## config.mk

```make
export PLATFORM = ihp-sg13g2
export DESIGN_NAME = t_stream_monitor_flat
export DESIGN_NICKNAME = d
export VERILOG_FILES = /design/src/rtl/t_stream_monitor_if.sv /design/src/rtl/t_stream_monitor.sv /design/src/flat_wrapper.sv
export SDC_FILE = /design/constraint.sdc
export NUM_CORES = 1
export LEC_CHECK = 0
export BUFFER_PORTS_ARGS = -buffer_cell sg13g2_buf_4
export CORE_MARGIN = 22
export CORE_UTILIZATION = 55
export CTS_BUF_LIST = sg13g2_buf_16
export DETAILED_ROUTE_END_ITERATION = 16
export PLACE_DENSITY = 0.88
export REMOVE_ABC_BUFFERS = 1
export SLEW_MARGIN = 20
export SYNTH_ARGS = -nofsm -noshare
export SYNTH_HDL_FRONTEND = slang
export SYNTH_SLANG_ARGS = --single-unit
```

## constraint.sdc

```tcl
create_clock -name clk -period 1.33 [get_ports clk]
set_input_delay 0.133 -clock clk [delete_from_list [all_inputs] [get_ports clk]]
set_output_delay 0.133 -clock clk [all_outputs]
set_load 0.02 [all_outputs]
```

## src/rtl/t_stream_monitor_if.sv

```systemverilog
`default_nettype none
// ============================================================================
// Module      : t_stream_monitor_if
// Description : Sample/control inputs and monitor results for the T-stream
//               monitor, grouped as one bus with driver/monitor views.
// Revision    : 1.0 - initial release
// ============================================================================
interface t_stream_monitor_if #(
    parameter int WIDTH = 8
) ();
    logic             sample_en;
    logic             t_in;
    logic             clear;
    logic [WIDTH-1:0] shift_q;
    logic             match;
    logic [7:0]       match_count;
    logic [7:0]       ones_count;
    logic [WIDTH-1:0] frame_q;
    logic             frame_valid;

    // Upstream side: drives strobes and data, observes results
    modport master (
        output sample_en, t_in, clear,
        input  shift_q, match, match_count, ones_count, frame_q, frame_valid
    );

    // Monitor side
    modport slave (
        input  sample_en, t_in, clear,
        output shift_q, match, match_count, ones_count, frame_q, frame_valid
    );
endinterface
`default_nettype wire

```

## src/rtl/t_stream_monitor.sv

```systemverilog
`default_nettype none
// ============================================================================
// Module      : t_stream_monitor
// Description : Samples serial T on a strobe; keeps a history register, an
//               overlapping Moore detector for 1011, saturating ones/match
//               counters and a latched WIDTH-bit frame output.
// Revision    : 1.0 - initial release
// ============================================================================
module t_stream_monitor #(
    parameter int WIDTH = 8
) (
    input  wire logic         clk,
    input  wire logic         reset,
    t_stream_monitor_if.slave mon
);
    localparam int CNT_W = $clog2(WIDTH);
    localparam logic [CNT_W-1:0] FRAME_LAST = CNT_W'(WIDTH - 1);
    localparam logic [7:0] SAT_MAX = 8'hFF;

    typedef enum logic [2:0] {
        IDLE  = 3'd0,
        S1    = 3'd1,
        S10   = 3'd2,
        S101  = 3'd3,
        S1011 = 3'd4
    } state_t;

    state_t           state;
    state_t           next_state;
    logic [WIDTH-1:0] shift_q;
    logic [WIDTH-1:0] frame_q;
    logic [CNT_W-1:0] frame_cnt;
    logic [7:0]       match_count;
    logic [7:0]       ones_count;
    logic             match;
    logic             frame_valid;

    // A sample is taken only when not overridden by clear (reset handled in the flops)
    logic             sample;
    logic [WIDTH-1:0] shift_next;

    assign sample     = mon.sample_en & ~mon.clear;
    assign shift_next = {shift_q[WIDTH-2:0], mon.t_in};

    // Detector state register
    always_ff @(posedge clk) begin
        if (reset) begin
            state <= IDLE;
        end else begin
            state <= next_state;
        end
    end

    // Detector next-state: overlapping 1011, advances only on sample edges
    always_comb begin
        next_state = state;
        if (mon.clear) begin
            next_state = IDLE;
        end else if (mon.sample_en) begin
            case (state)
                IDLE:    next_state = mon.t_in ? S1    : IDLE;
                S1:      next_state = mon.t_in ? S1    : S10;
                S10:     next_state = mon.t_in ? S101  : IDLE;
                S101:    next_state = mon.t_in ? S1011 : S10;
                S1011:   next_state = mon.t_in ? S1    : S10;
                default: next_state = IDLE;
            endcase
        end
    end

    // History, counters, frame capture and registered pulses
    always_ff @(posedge clk) begin
        if (reset) begin
            shift_q     <= '0;
            frame_q     <= '0;
            frame_cnt   <= '0;
            match_count <= '0;
            ones_count  <= '0;
            match       <= 1'b0;
            frame_valid <= 1'b0;
        end else if (mon.clear) begin
            // frame_q deliberately survives a soft clear
            shift_q     <= '0;
            frame_cnt   <= '0;
            match_count <= '0;
            ones_count  <= '0;
            match       <= 1'b0;
            frame_valid <= 1'b0;
        end else if (sample) begin
            shift_q <= shift_next;
            match   <= (next_state == S1011);
            if ((next_state == S1011) && (match_count != SAT_MAX)) begin
                match_count <= match_count + 8'd1;
            end
            if (mon.t_in && (ones_count != SAT_MAX)) begin
                ones_count <= ones_count + 8'd1;
            end
            if (frame_cnt == FRAME_LAST) begin
                frame_q     <= shift_next;
                frame_valid <= 1'b1;
                frame_cnt   <= '0;
            end else begin
                frame_valid <= 1'b0;
                frame_cnt   <= frame_cnt + CNT_W'(1);
            end
        end else begin
            match       <= 1'b0;
            frame_valid <= 1'b0;
        end
    end

    assign mon.shift_q     = shift_q;
    assign mon.frame_q     = frame_q;
    assign mon.match_count = match_count;
    assign mon.ones_count  = ones_count;
    assign mon.match       = match;
    assign mon.frame_valid = frame_valid;

endmodule
`default_nettype wire

```

## src/flat_wrapper.sv

```systemverilog
// flat-port wrapper written by rule: the top's interface ports become plain ports
module t_stream_monitor_flat 
#(
    parameter int WIDTH = 8
)
  (clk, reset, mon_sample_en, mon_t_in, mon_clear, mon_shift_q, mon_match, mon_match_count, mon_ones_count, mon_frame_q, mon_frame_valid);
  t_stream_monitor_if #(.WIDTH(WIDTH)) mon_i ();
  input  wire logic clk;
  input  wire logic reset;
  input wire logic [$bits(mon_i.sample_en)-1:0] mon_sample_en;
  input wire logic [$bits(mon_i.t_in)-1:0] mon_t_in;
  input wire logic [$bits(mon_i.clear)-1:0] mon_clear;
  output wire logic [$bits(mon_i.shift_q)-1:0] mon_shift_q;
  output wire logic [$bits(mon_i.match)-1:0] mon_match;
  output wire logic [$bits(mon_i.match_count)-1:0] mon_match_count;
  output wire logic [$bits(mon_i.ones_count)-1:0] mon_ones_count;
  output wire logic [$bits(mon_i.frame_q)-1:0] mon_frame_q;
  output wire logic [$bits(mon_i.frame_valid)-1:0] mon_frame_valid;
  assign mon_i.sample_en = mon_sample_en;
  assign mon_i.t_in = mon_t_in;
  assign mon_i.clear = mon_clear;
  assign mon_shift_q = mon_i.shift_q;
  assign mon_match = mon_i.match;
  assign mon_match_count = mon_i.match_count;
  assign mon_ones_count = mon_i.ones_count;
  assign mon_frame_q = mon_i.frame_q;
  assign mon_frame_valid = mon_i.frame_valid;
  t_stream_monitor #(.WIDTH(WIDTH)) u_core (.clk(clk), .reset(reset), .mon(mon_i));
endmodule
```

==> impl_summary.txt, run 1 <==
----------------------------------------------------
[Route]
  Mean routed wirelength per cell ... about 21 um
  Number of design-rule violations left by the first detailed-router iteration ... 55
  Amount of wire on Metal3 after detailed routing ... 2550 um
  DR vias ... 1,610
  Metal2 wire length ... around 3600 um
  Routed vias/inst ... between 5 and 6
  Antenna Nets Post-Route ... 0
  Drc violations ... 0
  Length of the first detailed-routing pass in iterations ... 4
  Wirelength, routed ... approximately 6300 um
  Metal4 layer wire length in the routed design ... roughly 120 um

[Synthesis]
  Post-synthesis cell type count ... 29
  Average size of a mapped cell ... between 15 and 20 um2
  Post-Syn Instances ... just over 200
  Flip-flop cell with the highest count after synthesis ... dfrbpq_1
  Synth warnings ... 1
  Number of synthesized register bits ... 40
  Proportion of synthesized chip area in sequential cells ... 0.561
  Netlist area before placement ... 3490 um2

[Power and ir drop]
  Internal Dissipation ... about 2.6 mW
  Sw power ... 0.419 mW
  Total Power ... about 3.1 mW
  Sw Ratio ... 0.137
  Power share of the combinational group ... 0.022
  Clock Power Share ... 0.442
  Leak pwr ... around 110 nW
  Peak supply drop ... a little under 7000 uV
  Part of the power in registers ... 0.536
  Pwr Density ... about 640 nW/um2

[Global route]
  Number of antenna violations at the first check in global routing ... 0
  Leftover overflow at the end of global routing ... 0
  Maximum number of pins on one net before global-route repair ... 9
  Via count of the first global-routing pass ... 1,588
  First-pass GRT wire length ... 9960 um
  Global routing usage summed across all routing layers ... 0.0576

[STA]
  Min Hold Slack ... between 0.1 and 0.15 ns
  Final worst-path cycle share ... 0.855
  Peak clock frequency supported by timing ... roughly 880 MHz
  Final-report hold violation count ... 0
  Max-slew headroom ... 0.876
  Unrepaired setup endpoints after global routing ... no
  Transition time at the pin with the least slew margin ... approximately 0.31 ns
  Fin Clk Skew ... about 0.0032 ns
  Final critical path time including I/O delays and setup ... 1.14 ns
  Final total negative setup slack ... 0 ns
  Final setup violation count ... 0
  Pins over their fanout limit ... 0
  Total count of max-transition violations in the final report ... 0
  Crit path setup slack, layout ... just under 0.2 ns

[Die]
  Vert. Die Dim ... 124 um
  Die boundary width ... 124 um
  Count of pins on the block boundary ... 39
  Starting Density ... 0.583
  Standard-cell rows ... 20
  Core ar. ... around 6000 um2
  Full die area ... approximately 15,000 um2
  N_taps ... 0

[Worst setup path]
  Worst flop-to-flop path endpoint ... u_core.mon.match_count[3]
  CP Data Required Time ... 1.37 ns
  Critical Path Start Type ... flip-flop
  Crit path DAT ... approximately 1.2 ns
  Setup crit start ... u_core.state[2]
  Setup slack, reg-to-reg ... slightly below 0.2 ns
  Largest fanout on the critical path ... 7
  Worst setup endpoint ... u_core.mon.match_count[3]
  Number of cells on the worst reg-to-reg path ... 4
  Critical path capture point type ... flip-flop
  Critical path class ... reg -> reg
  Source of the worst register-to-register timing path ... u_core.state[2]

[CTS]
  H-tree level count ... 3
  Clock insertion delay at the later pin of the skew report ... around 0.16 ns
  Post-cts resize count ... 0
  CTS max path bufs ... 2
  Post-CTS Hold Fix Bufs ... 0
  Cts bufs inserted ... 9
  Clock tree root buffer cell ... buf_16
  Clock transition time at the flip-flop clock pins of the worst setup and hold paths ... around 0.020 ns
  Sink count of the clock tree ... 40
  Post-CTS setup repair buffer count ... 0
  TritonCTS clock tree ... built

[Finish]
  Area Growth Syn to Fin ... 36.0%
  Net count reported at finish ... 302
  Core Util, Final ... 0.793
  Sequential cell area in the final layout ... approximately 2000 um2
  Number of cells in the finished layout apart from fillers ... between 200 and 300
  Final non-filler cell area ... around 4800 um2
  Share of cells above drive strength 1 ... 0.176
  Ant diodes ... 0
  Footprint of the multi-input gates ... ~1400 um2
  Fill cell instance count of the final layout ... 239

[Run status]
  Result of the run ... finished clean

[Place]
  Placed wire-length estimate ... 4750 um
  Pre-CTS worst setup slack ... roughly 0.22 ns
  Area after detailed placement ... 4340 um2
  Count of placed standard cells including taps ... between 200 and 300
  RD Place Congestion ... just over 0.5
  Number of port buffers ... 38

[Job]
  Maximum Capacitance Violations ... 0

[Min path]
  Classification of the worst-slack hold path ... in -> reg

----------------------------------------------------
==> kinds of logic after synthesis <==
logic type / synth area share
compound gates: 0.105
xor+xnor: 0.0125
mux: 0.00519
simple gates: 0.288
flops: 0.561
other cells: 0.00208
buf+inv: 0.0265
==> how the worst min path moves through the flow <==
stage | from | to | slack [ns] | depth (start not counted)
finish | reset | u_core.mon.frame_q[6] | 0.13 | 2
global route | reset | u_core.mon.frame_q[6] | 0.12 | 2
CTS | reset | u_core.mon.frame_q[6] | 0.12 | 2
detailed placement | reset | u_core.mon.frame_q[6] | 0.29 | 2
global placement | reset | u_core.mon.frame_q[6] | 0.29 | 2
floorplan | reset | u_core.mon.frame_q[0] | 0.19 | 1
==> layout by cell type (no fill, tap or decap), types with 3 or more instances in the layout <==
master    netlist  final
inv_1           6      6
nand3_1         6      6
nand3b_1        3      3
nor3_1         14     14
nand2b_1       24     24
buf_4           0     38
buf_1           7      9
o21ai_1         8      8
and2_1          4      4
nand2_1        23     23
a21oi_1        27     27
nor2_1         14     14
buf_16          0      9
dfrbpq_1       40     40
tiehi           1     40
nor2b_1         5      5
and3_1          6      6
==> metal layers <==
layer   vias to the layer above  part of all wire  global-route usage
Metal5                        -                 0                   0
Metal4                        0             0.019                   0
Metal3                       31              0.41              0.0831
Metal2                      699              0.57               0.157
Metal1                      880                 -                   -
==> Yosys cell counts, drive strengths merged, types with 2 or more instances <==
library cell,number,area share
dfrbpq,40,0.56
a21oi,27,0.070
nand2,24,0.051
nand2b,24,0.062
nor3,15,0.041
nor2,14,0.029
buf,8,0.017
o21ai,8,0.021
and3,6,0.022
inv,6,0.0094
nand3,6,0.016
nor2b,5,0.013
and2,4,0.010
nand3b,3,0.011
nor4,3,0.016
a22oi,2,0.0062
and4,2,0.0083
nand4,2,0.0062
xnor2,2,0.0083
==> registers in the layout, summed over array words and instances (netlist names) <==
register and count:
u_core.state 3, u_core.mon.shift_q 8, u_core.frame_cnt 3, u_core.mon.match_count 8, u_core.mon.ones_count 8, u_core.mon.match 1
u_core.mon.frame_q 8, u_core.mon.frame_valid 1
==> power groups by stage <==
stage / clock network (mW) / registers [mW] / logic [mW]
after floorplan: 0 / 1.65 / 0.0347
after global placement: 0 / 1.65 / 0.0650
after detailed placement: 0 / 1.65 / 0.0654
after CTS: 1.37 / 1.64 / 0.0661
after global routing: 1.40 / 1.64 / 0.0774
final: 1.35 / 1.64 / 0.0684
==> worst max-delay path, cell delays in order (launching register included) <==
cell	delay, ns
dfrbpq_1	0.22
nand3b_1	0.24
nor3_1	0.32
and3_1	0.19
nor3_1	0.04
==> layout make-up <==
| class | count | area share |
|---|---|---|
| flip-flops and latches | 40 | 0.413 |
| inverters | 6 | 0.00688 |
| tie cells | 40 | 0.0611 |
| clock buffers | 9 | 0.0859 |
| repair buffers | 48 | 0.132 |
| multi-input cells | 152 | 0.302 |
Note: power is estimated with default switching activity, not from simulation.
==> run 2: changes to the inputs <==
==> constraint.sdc (replaced) <==
create_clock -name clk -period 1.33 [get_ports clk]
set_input_delay 0.266 -clock clk [delete_from_list [all_inputs] [get_ports clk]]
set_output_delay 0.266 -clock clk [all_outputs]
set_load 0.02 [all_outputs]
==> impl_summary.txt, run 2 (synthesis results as in run 1) <==
----------------------------------------------------
[Min path]
  Hold Path Origin ... reset
  Classification of the worst-slack hold path ... in -> reg
  Worst hold path endpoint ... u_core.mon.frame_q[7]
  WHS Path Cells ... 2 (unchanged)

[STA]
  Final-report hold violation count ... 0 (unchanged)
  Final total negative setup slack ... 0 ns (unchanged)
  Fin Clk Skew ... 0.00568 ns (+0.00246 ns)
  Max-slew headroom ... 0.879 (+0.00265)
  Final setup violation count ... 0 (unchanged)
  Pins over their fanout limit ... 0 (unchanged)
  Final critical path time including I/O delays and setup ... 1.20 ns (+0.0657 ns)
  Transition time at the pin with the least slew margin ... 0.304 ns (-0.00663 ns)
  Peak clock frequency supported by timing ... 831 MHz (-5.5%)
  Unrepaired setup endpoints after global routing ... no
  Total count of max-transition violations in the final report ... 0 (unchanged)
  Final worst-path cycle share ... 0.905 (+0.0494)

[Worst setup path]
  Setup slack, reg-to-reg ... 0.13 ns (-0.07 ns)
  Cell type of the slowest stage on the worst timing path ... nor3_1
  Critical-path cell list ... nand3b_1, nor3_1, a22oi_1, a21oi_1
  CP delay by family, top ... simple AND/OR/NAND/NOR gates
  Worst flop-to-flop path endpoint ... u_core.mon.match_count[5]
  CP Data Required Time ... 1.36 ns (about the same)
  Largest stage delay, worst path ... 0.33 ns (about the same)
  Critical path class ... reg -> reg
  Buffers & Inverters on Critical Path ... 0 (unchanged)
  Number of cells on the worst reg-to-reg path ... 4 (unchanged)
  Critical path capture point type ... flip-flop
  Critical Path Start Type ... flip-flop
  Crit path DAT ... 1.23 ns (+0.05 ns)
  Largest fanout on the critical path ... 7 (unchanged)
  Source of the worst register-to-register timing path ... u_core.state[2]

[Route]
  Drc violations ... 0 (unchanged)
  DR vias ... 1,660 (+3.1%)
  Number of design-rule violations left by the first detailed-router iteration ... 97 (+76%)
  Mean routed wirelength per cell ... 22.0 um (+3.6%)
  Wirelength, routed ... 6510 um (+3.9%)
  Antenna Nets Post-Route ... 0 (unchanged)
  Length of the first detailed-routing pass in iterations ... 4 (unchanged)
  Routed vias/inst ... 5.61 (+2.8%)

[Global route]
  Via count of the first global-routing pass ... 1,635 (+3.0%)
  First-pass GRT wire length ... 10,400 um (+4.3%)
  Leftover overflow at the end of global routing ... 0 (unchanged)
  Global routing usage summed across all routing layers ... 0.0612 (+0.00354)
  Maximum number of pins on one net before global-route repair ... 9 (unchanged)
  Number of antenna violations at the first check in global routing ... 0 (unchanged)

[CTS]
  Sink count of the clock tree ... 40 (unchanged)
  Cts bufs inserted ... 9 (unchanged)
  Post-CTS setup repair buffer count ... 0 (unchanged)
  Clock transition time at the flip-flop clock pins of the worst setup and hold paths ... 0.02 ns (about the same)
  Post-CTS Hold Fix Bufs ... 0 (unchanged)
  Clock tree root buffer cell ... buf_16
  CTS max path bufs ... 2 (unchanged)
  Clock insertion delay at the later pin of the skew report ... 0.16 ns (about the same)
  H-tree level count ... 3 (unchanged)
  Post-cts resize count ... 0 (unchanged)
  TritonCTS clock tree ... built

[Power and ir drop]
  Peak supply drop ... 3800 uV (-44%)
  Leak pwr ... 112 nW (-2.5%)
  Pwr Density ... 642 nW/um2 (-0.36%)

[Finish]
  Footprint of the multi-input gates ... 1430 um2 (unchanged)
  Area Growth Syn to Fin ... 36.6%
  Number of cells in the finished layout apart from fillers ... 296 (+0.34%)
  Net count reported at finish ... 303 (+0.33%)
  Sequential cell area in the final layout ... 1960 um2 (unchanged)
  Highest-count cells in the layout ignoring fill and taps ... 40 x dfrbpq_1, 40 x tiehi, 38 x buf_4
  Fill cell instance count of the final layout ... 242 (+1.3%)
  Share of cells above drive strength 1 ... 0.176 (-0.000596)
  Ant diodes ... 0 (unchanged)

[Die]
  Vert. Die Dim ... 124 um (unchanged)
  Full die area ... 15,300 um2 (unchanged)
  Starting Density ... 0.583 (unchanged)
  Core ar. ... 5990 um2 (unchanged)
  Standard-cell rows ... 20 (unchanged)
  Count of pins on the block boundary ... 39 (unchanged)
  Die boundary width ... 124 um (unchanged)
  N_taps ... 0 (unchanged)

[Place]
  RD Place Congestion ... 0.511 (+0.63%)
  Count of placed standard cells including taps ... 287 (+0.35%)
  Placed wire-length estimate ... 4870 um (+2.5%)
  Number of port buffers ... 38 (unchanged)

[Job]
  Maximum Capacitance Violations ... 0 (unchanged)

[Run status]
  Result of the run ... finished clean

----------------------------------------------------
==> run 2: worst max-delay path by stage <==
| stage | from | end | slack (ns) | cells past startpoint |
|---|---|---|---|---|
| global route | u_core.state[1] | u_core.mon.match_count[5] | 0.06 | 4 |
| CTS | u_core.state[2] | u_core.mon.match_count[5] | 0.16 | 4 |
| global placement | mon_clear | u_core.mon.match_count[3] | 0.12 | 5 |
| detailed placement | mon_clear | u_core.mon.match_count[3] | 0.11 | 5 |
| floorplan | mon_clear | u_core.mon.match_count[6] | 0.26 | 4 |
| finish | u_core.state[2] | u_core.mon.match_count[5] | 0.13 | 4 |
==> run 2: per-stage QoR <==
stage | hold slack [ns] | setup slack (ns) | instance area [um2] | total power, mW | utilization
final | 0.254 | 0.127 | 4770 | 3.06 | 0.797
after global routing | 0.236 | 0.0627 | 4770 | 3.12 | 0.797
after CTS | 0.251 | 0.155 | 4770 | 3.07 | 0.797
after detailed placement | 0.294 | 0.109 | 4360 | 1.72 | 0.729
after global placement | 0.290 | 0.116 | 4360 | 1.72 | 0.729
after floorplan | 0.308 | 0.257 | 3720 | 1.69 | -
==> run 2: power by group <==
part,internal [mW],switching [mW]
clock,0.981,0.375
sequential,1.64,0.00347
combinational,0.0241,0.0441
total,2.64,0.422
==> run 2: layout make-up <==
type | instances | share of cell area
clock buffers | 9 | 0.0856
inverters | 6 | 0.00684
multi-input cells | 152 | 0.300
flip-flops and latches | 40 | 0.411
tie cells | 40 | 0.0608
repair buffers | 49 | 0.136
==> run 2: metal layers <==
metal / up-vias / global-route usage / wire, um
Metal2: 739 / 0.166 / 3720
Metal4: 0 / 0 / 124
Metal5: - / 0 / 0
Metal3: 32 / 0.0883 / 2660
Metal1: 889 / - / -
